**src/rtl/rr_packet_arbiter_pkg.sv**
```systemverilog
// Shared definitions for the round-robin packet arbiter.
//   - arb_state_e : two-state arbitration FSM encoding
//   - idx_w       : width of a binary requester index, never below 1
//   - cnt_w       : width of the watchdog hold counter for a given limit
//   - rot_idx     : rotating index arithmetic, (base + off) mod n
package arb_pkg;

  typedef enum logic [0:0] {
    ARB_IDLE = 1'b0,
    ARB_LOCK = 1'b1
  } arb_state_e;

  function automatic int idx_w(input int n);
    if (n <= 1) begin
      return 1;
    end else begin
      return $clog2(n);
    end
  endfunction

  function automatic int cnt_w(input int max_hold);
    if (max_hold < 1) begin
      return 1;
    end else begin
      return $clog2(max_hold + 1);
    end
  endfunction

  function automatic int rot_idx(input int base, input int off, input int n);
    return (base + off) % n;
  endfunction

endpackage

```
**src/rtl/rr_packet_arbiter_if.sv**
```systemverilog
// Handshake bundle between the input port buffers, the arbiter and the
// downstream crossbar port.
//   req_valid/req_last/req_data : per-requester flit stream (requester i at
//                                 req_data[i*DATA_W +: DATA_W])
//   req_ready                   : per-requester accept
//   out_valid/out_last/out_data : muxed winner stream, out_ready accepts it
//   grant/grant_idx/grant_vld   : registered one-hot grant, binary index, valid
//   stall_err                   : one-cycle pulse on watchdog release
// Modport slave is the arbiter side, master is the environment side.
interface rr_packet_arbiter_if #(
  parameter int N_REQ  = 4,
  parameter int DATA_W = 64
) ();
  import arb_pkg::*;

  localparam int IDX_W = idx_w(N_REQ);

  logic [N_REQ-1:0]        req_valid;
  logic [N_REQ-1:0]        req_last;
  logic [N_REQ*DATA_W-1:0] req_data;
  logic [N_REQ-1:0]        req_ready;
  logic                    out_valid;
  logic                    out_last;
  logic [DATA_W-1:0]       out_data;
  logic                    out_ready;
  logic [N_REQ-1:0]        grant;
  logic [IDX_W-1:0]        grant_idx;
  logic                    grant_vld;
  logic                    stall_err;

  modport slave (
    input  req_valid, req_last, req_data, out_ready,
    output req_ready, out_valid, out_last, out_data,
    output grant, grant_idx, grant_vld, stall_err
  );

  modport master (
    output req_valid, req_last, req_data, out_ready,
    input  req_ready, out_valid, out_last, out_data,
    input  grant, grant_idx, grant_vld, stall_err
  );

endinterface

```
**src/rtl/rr_packet_arbiter_pick.sv**
```systemverilog
// Combinational rotating-priority picker.
//   req    : request vector
//   ptr    : index holding highest priority
//   found  : some request is set
//   idx    : first set request searching ptr, ptr+1, ..., wrapping
//   onehot : one-hot form of idx, zero when nothing found
// Doubling the vector and shifting by ptr puts requester (ptr+k) mod N at
// bit k, so a plain lowest-set-bit search yields the round-robin winner.
module rr_priority_pick
  import arb_pkg::*;
#(
  parameter int N_REQ = 4,
  parameter int IDX_W = 2
) (
  input  logic [N_REQ-1:0] req,
  input  logic [IDX_W-1:0] ptr,
  output logic             found,
  output logic [IDX_W-1:0] idx,
  output logic [N_REQ-1:0] onehot
);

  logic [2*N_REQ-1:0] dbl_s;
  logic [N_REQ-1:0]   rot_s;
  int                 off_s;

  // rotate, find first set bit, map the offset back to an absolute index
  always_comb begin
    dbl_s  = {req, req} >> ptr;
    rot_s  = dbl_s[N_REQ-1:0];
    found  = 1'b0;
    off_s  = 0;
    onehot = '0;
    // descending scan so the lowest set offset is the last one written
    for (int k = N_REQ - 1; k >= 0; k--) begin
      if (rot_s[k]) begin
        found = 1'b1;
        off_s = k;
      end else begin
        off_s = off_s;
      end
    end
    idx = IDX_W'(rot_idx(int'(ptr), off_s, N_REQ));
    if (found) begin
      onehot[idx] = 1'b1;
    end else begin
      onehot = '0;
    end
  end

endmodule

```
**src/rtl/rr_packet_arbiter.sv**
```systemverilog
// Round-robin arbiter with packet locking and a stall watchdog.
//   clk : rising-edge clock
//   rst : asynchronous active-high reset
//   bus : rr_packet_arbiter_if.slave (requester streams in, muxed stream and
//         grant status out)
// A grant is taken from IDLE one cycle after a request and is held until the
// owner's last flit transfers or the watchdog expires; in either case the
// next winner is loaded on the same edge so packets run back to back.
module rr_packet_arbiter
  import arb_pkg::*;
#(
  parameter int N_REQ    = 4,
  parameter int DATA_W   = 64,
  parameter int MAX_HOLD = 255
) (
  input  logic                clk,
  input  logic                rst,
  rr_packet_arbiter_if.slave  bus
);

  localparam int IDX_W  = idx_w(N_REQ);
  localparam int HOLD_W = cnt_w(MAX_HOLD);
  localparam logic             WD_EN     = (MAX_HOLD > 0) ? 1'b1 : 1'b0;
  localparam logic [HOLD_W-1:0] HOLD_LAST = HOLD_W'(MAX_HOLD - 1);
  localparam logic [HOLD_W-1:0] HOLD_SAT  = {HOLD_W{1'b1}};

  arb_state_e         state_r, state_s;
  logic [N_REQ-1:0]   grant_r;
  logic [IDX_W-1:0]   grant_idx_r;
  logic               grant_vld_r;
  logic [IDX_W-1:0]   ptr_r;
  logic [HOLD_W-1:0]  hold_cnt_r;
  logic               stall_err_r;

  logic               pick_found_s;
  logic [IDX_W-1:0]   pick_idx_s;
  logic [N_REQ-1:0]   pick_onehot_s;
  logic               sel_valid_s;
  logic               sel_last_s;
  logic [DATA_W-1:0]  sel_data_s;
  logic               xfer_s;
  logic               wd_fire_s;
  logic               release_s;
  logic               load_s;

  // ptr already points past the current owner, so the owner ranks last when
  // re-arbitrating on release
  rr_priority_pick #(
    .N_REQ (N_REQ),
    .IDX_W (IDX_W)
  ) u_pick (
    .req    (bus.req_valid),
    .ptr    (ptr_r),
    .found  (pick_found_s),
    .idx    (pick_idx_s),
    .onehot (pick_onehot_s)
  );

  // winner mux; everything reads zero while no grant is held
  always_comb begin
    sel_valid_s = 1'b0;
    sel_last_s  = 1'b0;
    sel_data_s  = '0;
    if (grant_vld_r) begin
      sel_valid_s = bus.req_valid[grant_idx_r];
      sel_last_s  = bus.req_last[grant_idx_r];
      sel_data_s  = bus.req_data[int'(grant_idx_r)*DATA_W +: DATA_W];
    end else begin
      sel_valid_s = 1'b0;
    end
  end

  assign bus.out_valid = sel_valid_s;
  assign bus.out_last  = sel_last_s;
  assign bus.out_data  = sel_data_s;
  assign bus.req_ready = grant_r & {N_REQ{bus.out_ready}};
  assign bus.grant     = grant_r;
  assign bus.grant_idx = grant_idx_r;
  assign bus.grant_vld = grant_vld_r;
  assign bus.stall_err = stall_err_r;

  // next-state and release/load decisions
  always_comb begin
    xfer_s    = sel_valid_s & bus.out_ready;
    wd_fire_s = 1'b0;
    release_s = 1'b0;
    load_s    = 1'b0;
    state_s   = state_r;
    case (state_r)
      ARB_IDLE: begin
        if (pick_found_s) begin
          load_s  = 1'b1;
          state_s = ARB_LOCK;
        end else begin
          state_s = ARB_IDLE;
        end
      end
      ARB_LOCK: begin
        if (WD_EN && !xfer_s && (hold_cnt_r == HOLD_LAST)) begin
          wd_fire_s = 1'b1;
        end else begin
          wd_fire_s = 1'b0;
        end
        release_s = (xfer_s & sel_last_s) | wd_fire_s;
        if (release_s) begin
          load_s  = pick_found_s;
          state_s = pick_found_s ? ARB_LOCK : ARB_IDLE;
        end else begin
          state_s = ARB_LOCK;
        end
      end
      default: begin
        state_s = ARB_IDLE;
      end
    endcase
  end

  // FSM state register
  always_ff @(posedge clk or posedge rst) begin
    if (rst) begin
      state_r <= ARB_IDLE;
    end else begin
      state_r <= state_s;
    end
  end

  // grant registers and round-robin pointer
  always_ff @(posedge clk or posedge rst) begin
    if (rst) begin
      grant_r     <= '0;
      grant_idx_r <= '0;
      grant_vld_r <= 1'b0;
      ptr_r       <= '0;
    end else if (load_s) begin
      grant_r     <= pick_onehot_s;
      grant_idx_r <= pick_idx_s;
      grant_vld_r <= 1'b1;
      ptr_r       <= IDX_W'(rot_idx(int'(pick_idx_s), 1, N_REQ));
    end else if (release_s) begin
      grant_r     <= '0;
      grant_idx_r <= '0;
      grant_vld_r <= 1'b0;
    end
  end

  // stall counter: counts idle cycles under a grant, saturating
  always_ff @(posedge clk or posedge rst) begin
    if (rst) begin
      hold_cnt_r <= '0;
    end else if (load_s || release_s || xfer_s) begin
      hold_cnt_r <= '0;
    end else if ((state_r == ARB_LOCK) && (hold_cnt_r != HOLD_SAT)) begin
      hold_cnt_r <= hold_cnt_r + {{(HOLD_W-1){1'b0}}, 1'b1};
    end
  end

  // watchdog release pulse
  always_ff @(posedge clk or posedge rst) begin
    if (rst) begin
      stall_err_r <= 1'b0;
    end else begin
      stall_err_r <= wd_fire_s;
    end
  end

endmodule

```
**src/flat_wrapper.sv**
```systemverilog
// flat-port wrapper written by rule: the top's interface ports become plain ports
module rr_packet_arbiter_flat import arb_pkg::*;
#(
  parameter int N_REQ    = 4,
  parameter int DATA_W   = 64,
  parameter int MAX_HOLD = 255
)
  (clk, rst, bus_req_valid, bus_req_last, bus_req_data, bus_out_ready, bus_req_ready, bus_out_valid, bus_out_last, bus_out_data, bus_grant, bus_grant_idx, bus_grant_vld, bus_stall_err);
  rr_packet_arbiter_if #(.N_REQ(N_REQ), .DATA_W(DATA_W)) bus_i ();
  input  logic clk;
  input  logic rst;
  input wire logic [$bits(bus_i.req_valid)-1:0] bus_req_valid;
  input wire logic [$bits(bus_i.req_last)-1:0] bus_req_last;
  input wire logic [$bits(bus_i.req_data)-1:0] bus_req_data;
  input wire logic [$bits(bus_i.out_ready)-1:0] bus_out_ready;
  output wire logic [$bits(bus_i.req_ready)-1:0] bus_req_ready;
  output wire logic [$bits(bus_i.out_valid)-1:0] bus_out_valid;
  output wire logic [$bits(bus_i.out_last)-1:0] bus_out_last;
  output wire logic [$bits(bus_i.out_data)-1:0] bus_out_data;
  output wire logic [$bits(bus_i.grant)-1:0] bus_grant;
  output wire logic [$bits(bus_i.grant_idx)-1:0] bus_grant_idx;
  output wire logic [$bits(bus_i.grant_vld)-1:0] bus_grant_vld;
  output wire logic [$bits(bus_i.stall_err)-1:0] bus_stall_err;
  assign bus_i.req_valid = bus_req_valid;
  assign bus_i.req_last = bus_req_last;
  assign bus_i.req_data = bus_req_data;
  assign bus_i.out_ready = bus_out_ready;
  assign bus_req_ready = bus_i.req_ready;
  assign bus_out_valid = bus_i.out_valid;
  assign bus_out_last = bus_i.out_last;
  assign bus_out_data = bus_i.out_data;
  assign bus_grant = bus_i.grant;
  assign bus_grant_idx = bus_i.grant_idx;
  assign bus_grant_vld = bus_i.grant_vld;
  assign bus_stall_err = bus_i.stall_err;
  rr_packet_arbiter #(.N_REQ(N_REQ), .DATA_W(DATA_W), .MAX_HOLD(MAX_HOLD)) u_core (.clk(clk), .rst(rst), .bus(bus_i));
endmodule
```
**config.mk**
```make
export PLATFORM = ihp-sg13g2
export DESIGN_NAME = rr_packet_arbiter_flat
export DESIGN_NICKNAME = d
export VERILOG_FILES = /design/src/rtl/rr_packet_arbiter_pkg.sv /design/src/rtl/rr_packet_arbiter_if.sv /design/src/rtl/rr_packet_arbiter_pick.sv /design/src/rtl/rr_packet_arbiter.sv /design/src/flat_wrapper.sv
export SDC_FILE = /design/constraint.sdc
export NUM_CORES = 1
export LEC_CHECK = 0
export ABC_AREA = 1
export BUFFER_PORTS_ARGS = -buffer_cell sg13g2_buf_1
export CAP_MARGIN = 5
export CORE_MARGIN = 20
export CORE_UTILIZATION = 40
export DETAILED_ROUTE_END_ITERATION = 8
export HOLD_SLACK_MARGIN = 0.05
export PLACE_DENSITY_LB_ADDON = 0.25
export SETUP_SLACK_MARGIN = 0.02
export SYNTH_ARGS = -nofsm -noshare
export SYNTH_HDL_FRONTEND = slang
export SYNTH_SLANG_ARGS = --single-unit
export TNS_END_PERCENT = 20
```
**constraint.sdc**
```tcl
create_clock -name clk -period 2.65 [get_ports clk]
set_input_delay 0.1325 -clock clk [delete_from_list [all_inputs] [get_ports clk]]
set_output_delay 0.1325 -clock clk [all_outputs]
set_load 0.03 [all_outputs]
```
==> results.md, run 1 <==
- Capturing point of the worst reg2reg path: u_core.hold_cnt_r[5]
- Mapped cell area: approximately 6400 µm²
- Register area: slightly above 900 µm²
- Core Rows: 32
- Detail Placement HPWL: 23400 µm
- Post-cts hold buffer count: 0
- First-pass GRT wire length: 39100 µm
- Flop2flop setup slack: roughly 770 ps
- Final Cell Area: between 9000 and 10000 µm²
- FILL cells: approximately 1000
- Die span in x: about 170 µm
- Clk_skew: 6.87 ps
- Port Buffer Count: approximately 340
- # resized after CTS: 0
- FF+latch count, synth: 19
- Die area: about 28000 µm²
- Max IR drop VDD: 0.00778 V
- Mapped Nets: around 940
- Wire length per cell: approximately 25 µm
- Total clock sinks: 19
- CP max FO: 8
- Max Cap Viol: 0
- WHS: ~270 ps
- Std-Cell Core Area: 15300 µm²
- Endpoint class of the critical path: register
- Startpoint Class: register
- P_leak: between 400 and 500 nW
- CP Cell Sequence: buf_1 > buf_1 > nor2_1 > nor2b_1 > nand2_1 > nand2_1 > nand3_1 > nand2_1 > nand3_1 > o21ai_1 > nand2_2 > nor2_1
- Cells after Synth: ~680
- Primary FF master, synth: dfrbpq_1
- CTS Root Buffer Type: buf_4
- Io pins: roughly 350
- Outcome: complete, no violations
- Fin crit share: 0.711
- Pin count of the biggest net entering global routing: 9
- Sequential share of the synthesized area: 0.145
- Arrival @ worst endpoint: roughly 1900 ps
- Cells on worst reg2reg path: 12
- Worst-Margin Slew: approximately 400 ps
- RSZ-0062 raised after global routing: false
- Residual DRC count: 0
- DR iter-0 viols: about 280
- Grt ovf: 0
- Count leader, synth: a21oi_1
- Via count: around 5600
- Pwr Density: just under 400 nW/µm²
- Clk pin slew, worst setup/hold paths: 40 ps
- CTS tree: built
- Fmax: 531 MHz
- Placed cell area: 9030 µm²
- Layout cell share with drive strength beyond 1: 0.0105
- Postcts setup bufs: 0
- Biggest area consumer among synthesized cells: a21oi_1
- Area Growth Syn to Fin: 41.7%
- Post-synth top area share: 0.193
- R2r startpoint: u_core.bus.grant_idx[0]
- Final number of hold-violating endpoints: 0
- Critical path class: register to register
- DRT Wirelength: around 26000 µm
- Final nets: about 1300
- Die Y-Extent: approximately 170 µm
- Vias per Instance: 5.33
- Vias in the first global route: approximately 5500
- CTS Buffer Depth: 2
- First-pass detailed-route iteration total: 4
- CP dominant cell by count: nand2_1
- Slew HR: 0.837
- Setup tns final: 0 ps
- Top post-synthesis cells by area: a21oi_1 19%, nand2b_1 19%, dfrbpq_1 14%
- Worst path slowest cell: nand2_2
- Worst hold path class: primary input to asynchronous set/reset pin
- Footprint of the multi-input gates: around 4600 µm²
- Syn_area_per_cell: 9.53 µm²
- Distinct cells, synth: 23
- GPL Wtd Cong: about 0.71
- Tmin final: 1880 ps
- Ant diodes: 0
- Worst EP required: about 2700 ps
- Total track usage: 0.124
- Max-fanout violation count: 0
- Crit path largest cell delay: between 200 and 250 ps
- Cts bufs inserted: 5
- Initial Util: 0.421
- Antenna violations before repair: 0
- Synth cell count leaders: 137 x a21oi_1, 132 x nand2b_1, 81 x inv_1, 81 x nand3_1, 70 x nand2_1
- Final Max Slew Viols: 0
- # Taps: 0
- Later-pin clock latency in the skew report: 190 ps
- Antenna Violating Nets Remaining: 0
- Ys Warns: 1
- H-tree levels: 2
- Final Setup Violations: 0
how the worst max path moves through the flow:
stage	slack, ps	depth (start not counted)	end	from
3_3_place_gp	870	12	u_core.hold_cnt_r[7]	u_core.bus.grant_idx[0]
2_1_floorplan	1240	11	u_core.bus.grant[2]	u_core.bus.grant_idx[0]
6_report	770	12	u_core.hold_cnt_r[5]	u_core.bus.grant_idx[0]
4_1_cts	770	9	bus_out_data[23]	u_core.bus.grant_idx[1]
3_5_place_dp	790	12	u_core.hold_cnt_r[5]	u_core.bus.grant_idx[0]
5_1_grt	560	12	u_core.hold_cnt_r[5]	u_core.bus.grant_idx[0]
where the power goes:
part	internal [W]	switching (W)
sequential	0.000516	0.0000632
clock	0.0000703	0.0000605
combinational	0.000869	0.00198
total	0.00146	0.00210
cell families (layout without fill, tap and decap cells):
logic type,after synthesis,after routing,share of synthesized area
XOR/XNOR,5,5,0.0113
flip-flops,19,19,0.145
AND/OR/NAND/NOR,307,307,0.412
AO/OA/AOI/OAI,205,205,0.289
buffers and inverters,139,510,0.142
routing by layer:
layer	wire (µm)	vias up	GRT usage
Metal1	-	2949	-
Metal2	12800	2486	0.296
Metal3	12500	135	0.208
Metal4	1020	2	0
Metal5	38	-	0
sequential cells by signal (all words and copies together) (netlist names):
| name | flops |
|---|---|
| u_core.bus.grant_idx | 2 |
| u_core.bus.stall_err | 1 |
| u_core.bus.grant | 4 |
| u_core.bus.grant_vld | 1 |
| u_core.ptr_r | 2 |
| u_core.hold_cnt_r | 8 |
| u_core.state_r | 1 |
stage by stage:
stage | worst slack (ps) | instances | utilization | total power, W
after floorplan | 1240 | 675 | - | 0.00258
after global placement | 872 | 1040 | 0.591 | 0.00339
after detailed placement | 790 | 1040 | 0.591 | 0.00341
after CTS | 765 | 1046 | 0.597 | 0.00355
after global routing | 562 | 1046 | 0.597 | 0.00387
final | 765 | 1046 | 0.597 | 0.00356
cell type report:
type,count,area share
clock buffer,5,0.00797
clock inverter,1,0.000597
inverter,85,0.0524
multi-input combinational,517,0.503
sequential,19,0.102
timing repair buffer,419,0.334
critical path: cells and delay by family, from the launching register on:
kind            cells  cell delay (ps)
compound gates      1              210
simple gates        9              960
flops               1              220
buf+inv             2              360
cell usage in the layout (no fill, tap or decap), drive strengths merged:
cell type,instances
buf,424
a21oi,137
nand2b,133
inv,86
nand3,81
nand2,71
o21ai,67
dfrbpq,19
nor2,13
xor2,3
nor2b,3
nand4,2
nor3,2
xnor2,2
nand3b,1
a22oi,1
and2,1
Note: power is estimated with default switching activity, not from simulation.
==> run 2, diff against run 1 <==
ABC_AREA = 0   (was 1)
CORE_UTILIZATION = 36   (was 40)
clock period = 1.55 ns   (was 2.65 ns; I/O delays follow)
==> run 2 against run 1 <==
  * Core utilization fell by 3.5 points
  * Clock-buffer cell count unchanged
  * Non-clock buffer count decreased by 32
  * Sequential power up 80%
  * Register-to-register slack worse by 640 ps
  * Total power grew 76%
  * Routed wire length decreased by 8.6%
  * Critical path depth decreased by 6
  * Via count fell by 33%
  * Cell area down 13%
  * Global-route usage is 0.40 points lower
  * Hold slack got worse by 140 ps
  * Largest power group unchanged
  * Largest cell class unchanged
==> results.md, run 2 <==
- Simple-Gate Fraction of Synth Area: 0.220 (was 0.412)
- P_leak: 432 nW (was 408 nW)
- Area Growth Syn to Fin: 50.4% (was 41.7%)
- Total clock sinks: 19 (unchanged)
- Fin crit share: 0.940
- Mapped cell area: 5290 µm² (was 6430 µm²)
- Sequential Power Share: 0.166 (was 0.163)
- Die span in x: 161 µm (was 167 µm)
- FF+latch count, synth: 19 (unchanged)
- Die Y-Extent: 161 µm (was 167 µm)
- Final Max Slew Viols: 0 (unchanged)
- Critical path class: register to output port (was register to register)
- CP max FO: 8 (unchanged)
- Count leader, synth: and2_1 (was a21oi_1)
- Cts bufs inserted: 5 (unchanged)
- Grt ovf: 0 (unchanged)
- Max reg flops: 8 (unchanged)
- Endpoint class of the critical path: output port (was register)
- CP dominant cell by count: buf_4 (was nand2_1)
- WHS: 132 ps (was 269 ps)
- Final worst slack: 92.7 ps (was 765 ps)
- Io pins: 345 (unchanged)
- Biggest area consumer among synthesized cells: mux4_1 (was a21oi_1)
- Vias in the first global route: 3860 (was 5493)
- Slew HR: 0.878 (was 0.837)
- Clk_skew: 7.34 ps (was 6.87 ps)
- Primary FF master, synth: dfrbpq_1 (unchanged)
- Via count: 3734 (was 5572)
- CTS Buffer Depth: 2 (unchanged)
- Cells on worst reg2reg path: 6 (was 12)
- Startpoint Class: register (unchanged)
- Antenna Violating Nets Remaining: 0 (unchanged)
- Cells after Synth: 284 (was 675)
- Sw frac: 0.436 (was 0.590)
- Tmin final: approximately 1500 ps
- Mux cell area share after synthesis: 0.486 (was 0)
- Compound-Gate Fraction of Synth Area: 0.0291 (was 0.289)
- Worst path slowest cell: dfrbpq_1 (was nand2_2)
- DRT Wirelength: 24100 µm (was 26400 µm)
- R2r startpoint: u_core.bus.grant_idx[0] (unchanged)
- Max IR drop VDD: 0.0115 V (was 0.00778 V)
- Outcome: complete, no violations (unchanged)
- Main combinational cell family by area after synthesis: multiplexers (was simple AND/OR/NAND/NOR gates)
- Layout cell share with drive strength beyond 1: 0.0373 (was 0.0105)
- Core Rows: 31 (was 32)
- Metal3 Wirelength: 11400 µm (was 12500 µm)
- Critical path's top delay family: buffers and inverters (was simple AND/OR/NAND/NOR gates)
- Final nets: 911 (was 1314)
- Total track usage: 0.120 (was 0.124)
- Sequential share of the synthesized area: 0.176 (was 0.145)
- Post-cts hold buffer count: 0 (unchanged)
- Max Cap Viol: 0 (unchanged)
- Antenna violations before repair: 0 (unchanged)
- # Taps: 0 (unchanged)
- RSZ-0062 raised after global routing: false (unchanged)
- First-pass detailed-route iteration total: 4 (unchanged)
- Final number of hold-violating endpoints: 0 (unchanged)
- Final Cell Area: 7960 µm² (was 9110 µm²)
- Pint: 0.00354 W (was 0.00146 W)
- Port Buffer Count: 344 (unchanged)
- Buffers plus inverters on the worst setup path: 4 (was 2)
- Vias per Instance: 5.81 (was 5.33)
- Pin count of the biggest net entering global routing: 9 (unchanged)
- P_sw: 0.00274 W (was 0.00210 W)
- Distinct cells, synth: 28 (was 23)
- # resized after CTS: 14 (was 0)
- CP Cell Sequence: buf_8 > buf_4 > buf_4 > mux4_1 > and2_1 > buf_1 (was buf_1 > buf_1 > nor2_1 > nor2b_1 > nand2_1 > nand2_1 > nand3_1 > nand2_1 > nand3_1 > o21ai_1 > nand2_2 > nor2_1)
- Worst EP required: 1470 ps (was 2710 ps)
- Synth cell count leaders: 72 x and2_1, 66 x mux4_1, 20 x nand2_1 (was 137 x a21oi_1, 132 x nand2b_1, 81 x inv_1, 81 x nand3_1, 70 x nand2_1)
- Xor/xnor share of the synthesized area: 0.0247 (was 0.0113)
- DR iter-0 viols: 201 (was 277)
- Most frequent cells in the layout: 370 x buf_1, 72 x and2_1, 66 x mux4_1 (was 419 x buf_1, 137 x a21oi_1, 132 x nand2b_1)
- Syn_area_per_cell: 18.6 µm² (was 9.53 µm²)
- Later-pin clock latency in the skew report: 190 ps (about the same)
- Wire length per cell: 37.5 µm (was 25.2 µm)
- Final Setup Violations: 0 (unchanged)
- Capturing point of the worst reg2reg path: u_core.bus.grant[0] (was u_core.hold_cnt_r[5])
- Pwr Density: 788 nW/µm² (was 390 nW/µm²)
- Combinational fraction of design power: 0.797 (was 0.800)
- Placed cell area: 7800 µm² (was 9030 µm²)
- Setup tns final: 0 ps (unchanged)
- CTS Root Buffer Type: buf_4 (unchanged)
- Commonest non-fill, non-tap cell in the layout: buf_1 (unchanged)
- Most flops, register: u_core.hold_cnt_r (unchanged)
- Worst-Margin Slew: 306 ps (was 409 ps)
- Post-synth top area share: 0.475 (was 0.193)
- Max Used Layer: Metal4 (was Metal5)
- Std-Cell Core Area: 14200 µm² (was 15300 µm²)
- Detail Placement HPWL: 21900 µm (was 23400 µm)
- Ant diodes: 0 (unchanged)
- Clock network fraction of total power: 0.037 (about the same)
- Fmax: 686 MHz
- Initial Util: 0.373 (was 0.421)
- Die area: 26000 µm² (was 27800 µm²)
- Flop2flop setup slack: 130 ps (was 770 ps)
- DR WL Metal4: 599 µm (was 1020 µm)
- Crit path largest cell delay: 260 ps (was 230 ps)
- GPL Wtd Cong: 0.680 (was 0.711)
- Clk pin slew, worst setup/hold paths: 40 ps (about the same)
- H-tree levels: 2 (unchanged)
- Pre-CTS WS: 104 ps (was 790 ps)
- DRT Metal2 WL: 12200 µm (was 12800 µm)
- Ys Warns: 1 (unchanged)
- Postcts setup bufs: 0 (unchanged)
- Worst hold path class: primary input to asynchronous set/reset pin (unchanged)
- Top post-synthesis cells by area: mux4_1 48%, dfrbpq_1 18%, and2_1 12% (was a21oi_1 19%, nand2b_1 19%, dfrbpq_1 14%)
- Residual DRC count: 0 (unchanged)
- Max-fanout violation count: 0 (unchanged)
- Arrival @ worst endpoint: 1380 ps (was 1940 ps)
- First-pass GRT wire length: 33600 µm (was 39100 µm)
- Mapped Nets: 551 (was 942)
- CTS tree: built (unchanged)
==> run 2: cell count changes after synthesis, moves of 9 or more <==
| cell | previous run | this run |
|---|---|---|
| a21oi_1 | 137 | 1 |
| and2_1 | 1 | 72 |
| buf_1 | 50 | 19 |
| buf_2 | 0 | 9 |
| inv_1 | 81 | 5 |
| mux4_1 | 0 | 66 |
| nand2_1 | 70 | 20 |
| nand2b_1 | 132 | 3 |
| nand3_1 | 81 | 4 |
| o21ai_1 | 67 | 11 |
==> run 2: metrics by stage <==
step	total power (W)	utilization	std cells
finish	0.00627	0.562	643
floorplan	0.00484	-	284
global route	0.00660	0.562	643
detailed placement	0.00597	0.551	637
CTS	0.00626	0.559	643
global placement	0.00592	0.551	637
==> run 2: kinds of logic after synthesis <==
group                     after synthesis
and+or+nand+nor                       132
buffers and inverters                  39
DFF                                    19
muxes                                  69
xor gates and xnor gates                9
AOI/OAI and AO/OA                      16
==> run 2: how the worst max path moves through the flow <==
stage / start / endpoint / slack [ps] / cells after the start
finish: u_core.bus.grant_idx[0] / bus_out_data[57] / 90 / 6
global placement: bus_req_valid[3] / u_core.bus.grant_idx[0] / 120 / 7
CTS: u_core.bus.grant_idx[1] / bus_out_data[28] / 40 / 6
floorplan: u_core.bus.grant_idx[0] / u_core.ptr_r[0] / 200 / 8
detailed placement: u_core.bus.grant_idx[0] / bus_out_data[62] / 100 / 6
global route: u_core.bus.grant_vld / bus_out_data[36] / 30 / 5
==> run 2: routing by layer <==
layer   vias up  global-route usage
Metal5        -                   0
Metal4        0             0.00140
Metal3       84               0.193
Metal2     1780               0.297
Metal1     1870                   -
==> run 2: cell type report <==
| class | count | area (µm²) |
|---|---|---|
| repair buffers | 387 | 2900 |
| flip-flops and latches | 19 | 931 |
| fillers | 811 | 6210 |
| clock buffers | 5 | 72.6 |
| inverters | 5 | 27.2 |
| multi-input cells | 226 | 4020 |
| clock inverters | 1 | 5.44 |
==> run 2: power groups by stage <==
stage                     Combinational, W  Sequential [W]  Clock, W
after detailed placement           0.00493         0.00105         0
after global placement             0.00488         0.00104         0
after global routing               0.00528         0.00106  0.000262
after floorplan                    0.00378         0.00107         0
after CTS                          0.00497         0.00104  0.000242
final                              0.00500         0.00104  0.000235
==> run 3, diff against run 2 <==
--- a/config.mk
+++ b/config.mk
@@ -14,3 +14,5 @@
 export HOLD_SLACK_MARGIN = 0.05
+export MAX_ROUTING_LAYER = Metal4
 export PLACE_DENSITY_LB_ADDON = 0.25
+export RECOVER_POWER = 50
 export SETUP_SLACK_MARGIN = 0.02
--- a/constraint.sdc
+++ b/constraint.sdc
@@ -3,2 +3,2 @@
 set_output_delay 0.0775 -clock clk [all_outputs]
-set_load 0.03 [all_outputs]
+set_load 0.1 [all_outputs]
==> run 3 against run 2 <==
  * Cell area rose by 11%
  * Global-route usage rose by 4.6 points
  * Critical path depth did not move
  * Largest cell class unchanged
  * First-iteration DRC count fell by 11%
  * Total power rose by 59%
  * Sequential share of layout area fell by 1.1 points
  * Maximum frequency barely moved
  * Clock-buffer cell count rose by 2
  * Critical endpoint is now bus_out_data[3]
  * Largest power group unchanged
==> results.md, run 3 (synthesis gave the netlist of run 2 again) <==
- Outcome: complete, no violations (unchanged)
- Placed cells: 632 (was 637)
- Fmax: 687 MHz (was 686 MHz)
- # resized after CTS: 9 (was 14)
- Vias per Instance: 5.83 (was 5.81)
- Clk pin slew, worst setup/hold paths: 40 ps (about the same)
- Final Max Slew Viols: 0 (unchanged)
- Clock network fraction of total power: 0.024 (was 0.037)
- Fin crit share: 0.940 (about the same)
- First-pass detailed-route iteration total: 4 (unchanged)
- Capturing point of the worst reg2reg path: u_core.bus.grant[3] (was u_core.bus.grant[0])
- Endpoint class of the critical path: output port (unchanged)
- # Taps: 0 (unchanged)
- Max reg flops: 8 (unchanged)
- RSZ-0062 raised after global routing: true (was false)
- R2r startpoint: u_core.bus.grant_idx[1] (was u_core.bus.grant_idx[0])
- First-pass GRT wire length: 33100 µm (was 33600 µm)
- Final number of hold-violating endpoints: 0 (unchanged)
- CTS Buffer Depth: 2 (unchanged)
- Via count: 3728 (was 3734)
- Flop2flop setup slack: 170 ps (was 130 ps)
- Cts bufs inserted: 5 (unchanged)
- Later-pin clock latency in the skew report: 190 ps (about the same)
- Most flops, register: u_core.hold_cnt_r (unchanged)
- Final worst slack: 93.7 ps (was 92.7 ps)
- CP dominant cell by count: buf_4 (unchanged)
- Postcts setup bufs: 0 (unchanged)
- Final Core Density: 0.622 (was 0.562)
- Worst-Margin Slew: 433 ps (was 306 ps)
- Worst hold path class: primary input to asynchronous set/reset pin (unchanged)
- Slew HR: 0.827 (was 0.878)
- Combinational fraction of design power: 0.870 (was 0.797)
- Die area: 26000 µm² (unchanged)
- Crit path largest cell delay: 250 ps (was 260 ps)
- Initial Util: 0.373 (unchanged)
- Total clock sinks: 19 (unchanged)
- Core Rows: 31 (unchanged)
- Final nets: 906 (was 911)
- P_leak: 411 nW (was 432 nW)
- DR WL Metal4: 796 µm (was 599 µm)
- Post-route insts no fill: 640 (was 643)
- Post-cts hold buffer count: 0 (unchanged)
- Sequential Power Share: 0.105 (was 0.166)
- Pint: 0.00468 W (was 0.00354 W)
- Residual DRC count: 0 (unchanged)
- Commonest non-fill, non-tap cell in the layout: buf_1 (unchanged)
- DR iter-0 viols: 179 (was 201)
- Pre-CTS WS: 129 ps (was 104 ps)
- Wire length per cell: 38.0 µm (was 37.5 µm)
- CP Cell Sequence: buf_4 > buf_4 > buf_2 > mux4_1 > and2_1 > buf_8 (was buf_8 > buf_4 > buf_4 > mux4_1 > and2_1 > buf_1)
- Metal3 Wirelength: 11100 µm (was 11400 µm)
- CP max FO: 8 (unchanged)
- Area Growth Syn to Fin: 66.7% (was 50.4%)
- Layout cell share with drive strength beyond 1: 0.150 (was 0.0373)
- Final Setup Violations: 0 (unchanged)
- Critical path's top delay family: buffers and inverters (unchanged)
- Port Buffer Count: 344 (unchanged)
- DRT Metal2 WL: 12400 µm (was 12200 µm)
- Grt ovf: 0 (unchanged)
- Clk_skew: 4.67 ps (was 7.34 ps)
- Detail Placement HPWL: 22200 µm (was 21900 µm)
- Buffers plus inverters on the worst setup path: 4 (unchanged)
- Io pins: 345 (unchanged)
- P_sw: 0.00531 W (was 0.00274 W)
- Antenna Violating Nets Remaining: 0 (unchanged)
- Tmin final: 1460 ps (about the same)
- Max Cap Viol: 0 (unchanged)
- H-tree levels: 2 (unchanged)
- Die Y-Extent: 161 µm (unchanged)
- Critical path class: register to output port (unchanged)
- Pwr Density: 1130 nW/µm² (was 788 nW/µm²)
- Most frequent cells in the layout: 307 x buf_1, 66 x mux4_1, 59 x and2_1 (was 370 x buf_1, 72 x and2_1, 66 x mux4_1)
- Worst path slowest cell: mux4_1 (was dfrbpq_1)
- Worst EP required: 1470 ps (about the same)
- Std-Cell Core Area: 14200 µm² (unchanged)
- Max-fanout violation count: 0 (unchanged)
- Die span in x: 161 µm (unchanged)
- CTS tree: built (unchanged)
- Antenna violations before repair: 0 (unchanged)
- Arrival @ worst endpoint: 1380 ps (about the same)
- Total track usage: 0.166 (was 0.120)
- Max Used Layer: Metal4 (unchanged)
- GPL Wtd Cong: 0.855 (was 0.680)
- DRT Wirelength: 24300 µm (was 24100 µm)
- Startpoint Class: register (unchanged)
- CTS Root Buffer Type: buf_4 (unchanged)
- Max IR drop VDD: 0.0253 V (was 0.0115 V)
- Cells on worst reg2reg path: 6 (unchanged)
- Ant diodes: 0 (unchanged)
- Sw frac: 0.531 (was 0.436)
- Pin count of the biggest net entering global routing: 9 (unchanged)
- Vias in the first global route: 3731 (was 3860)
run 3: cell count changes in the layout (fill, tap and decap cells not counted), sizes merged:
cell | previous run | this run
buf | 392 | 389
run 3: power by group through the flow:
stage               clock [W]  combinational (W)  sequential, W
floorplan                   0            0.00600        0.00129
global placement            0            0.00878        0.00105
CTS                  0.000252            0.00887        0.00105
finish               0.000244            0.00869        0.00105
global route         0.000280            0.00896        0.00107
detailed placement          0            0.00884        0.00106
run 3: cell type report:
| class | count | area [µm²] |
|---|---|---|
| flip-flops and latches | 19 | 933 |
| clock buffers | 7 | 87.1 |
| repair buffers | 382 | 3730 |
| clock inverters | 1 | 5.44 |
| inverters | 5 | 27.2 |
| multi-input cells | 226 | 4040 |
| fillers | 748 | 5350 |
run 3: worst max-delay path by stage:
| stage | start | endpoint | slack [ps] | cells past startpoint |
|---|---|---|---|---|
| floorplan | u_core.bus.grant_idx[1] | bus_out_data[27] | -70 | 5 |
| global placement | u_core.bus.grant_idx[0] | bus_out_data[18] | 150 | 5 |
| detailed placement | u_core.bus.grant_idx[0] | bus_out_data[18] | 130 | 5 |
| CTS | u_core.bus.grant_idx[0] | bus_out_data[3] | 30 | 6 |
| global route | u_core.bus.grant_idx[0] | bus_out_data[3] | 7 | 6 |
| finish | u_core.bus.grant_idx[0] | bus_out_data[3] | 90 | 6 |
run 3: routing by layer:
metal | track usage | up-vias
Metal4 | 0.00438 | 0
Metal1 | - | 1857
Metal3 | 0.194 | 117
Metal2 | 0.290 | 1754
Metal5 | - | -
run 3: stage by stage:
stage / total power (W) / instance area [µm²] / TNS (ps) / hold WS (ps)
4_1_cts: 0.0102 / 8930 / 0 / 180
6_report: 0.00999 / 8820 / 0 / 185
3_5_place_dp: 0.00990 / 8820 / 0 / 284
3_3_place_gp: 0.00984 / 8820 / 0 / 287
2_1_floorplan: 0.00729 / 5320 / -2280 / 283
5_1_grt: 0.0103 / 8820 / 0 / 188
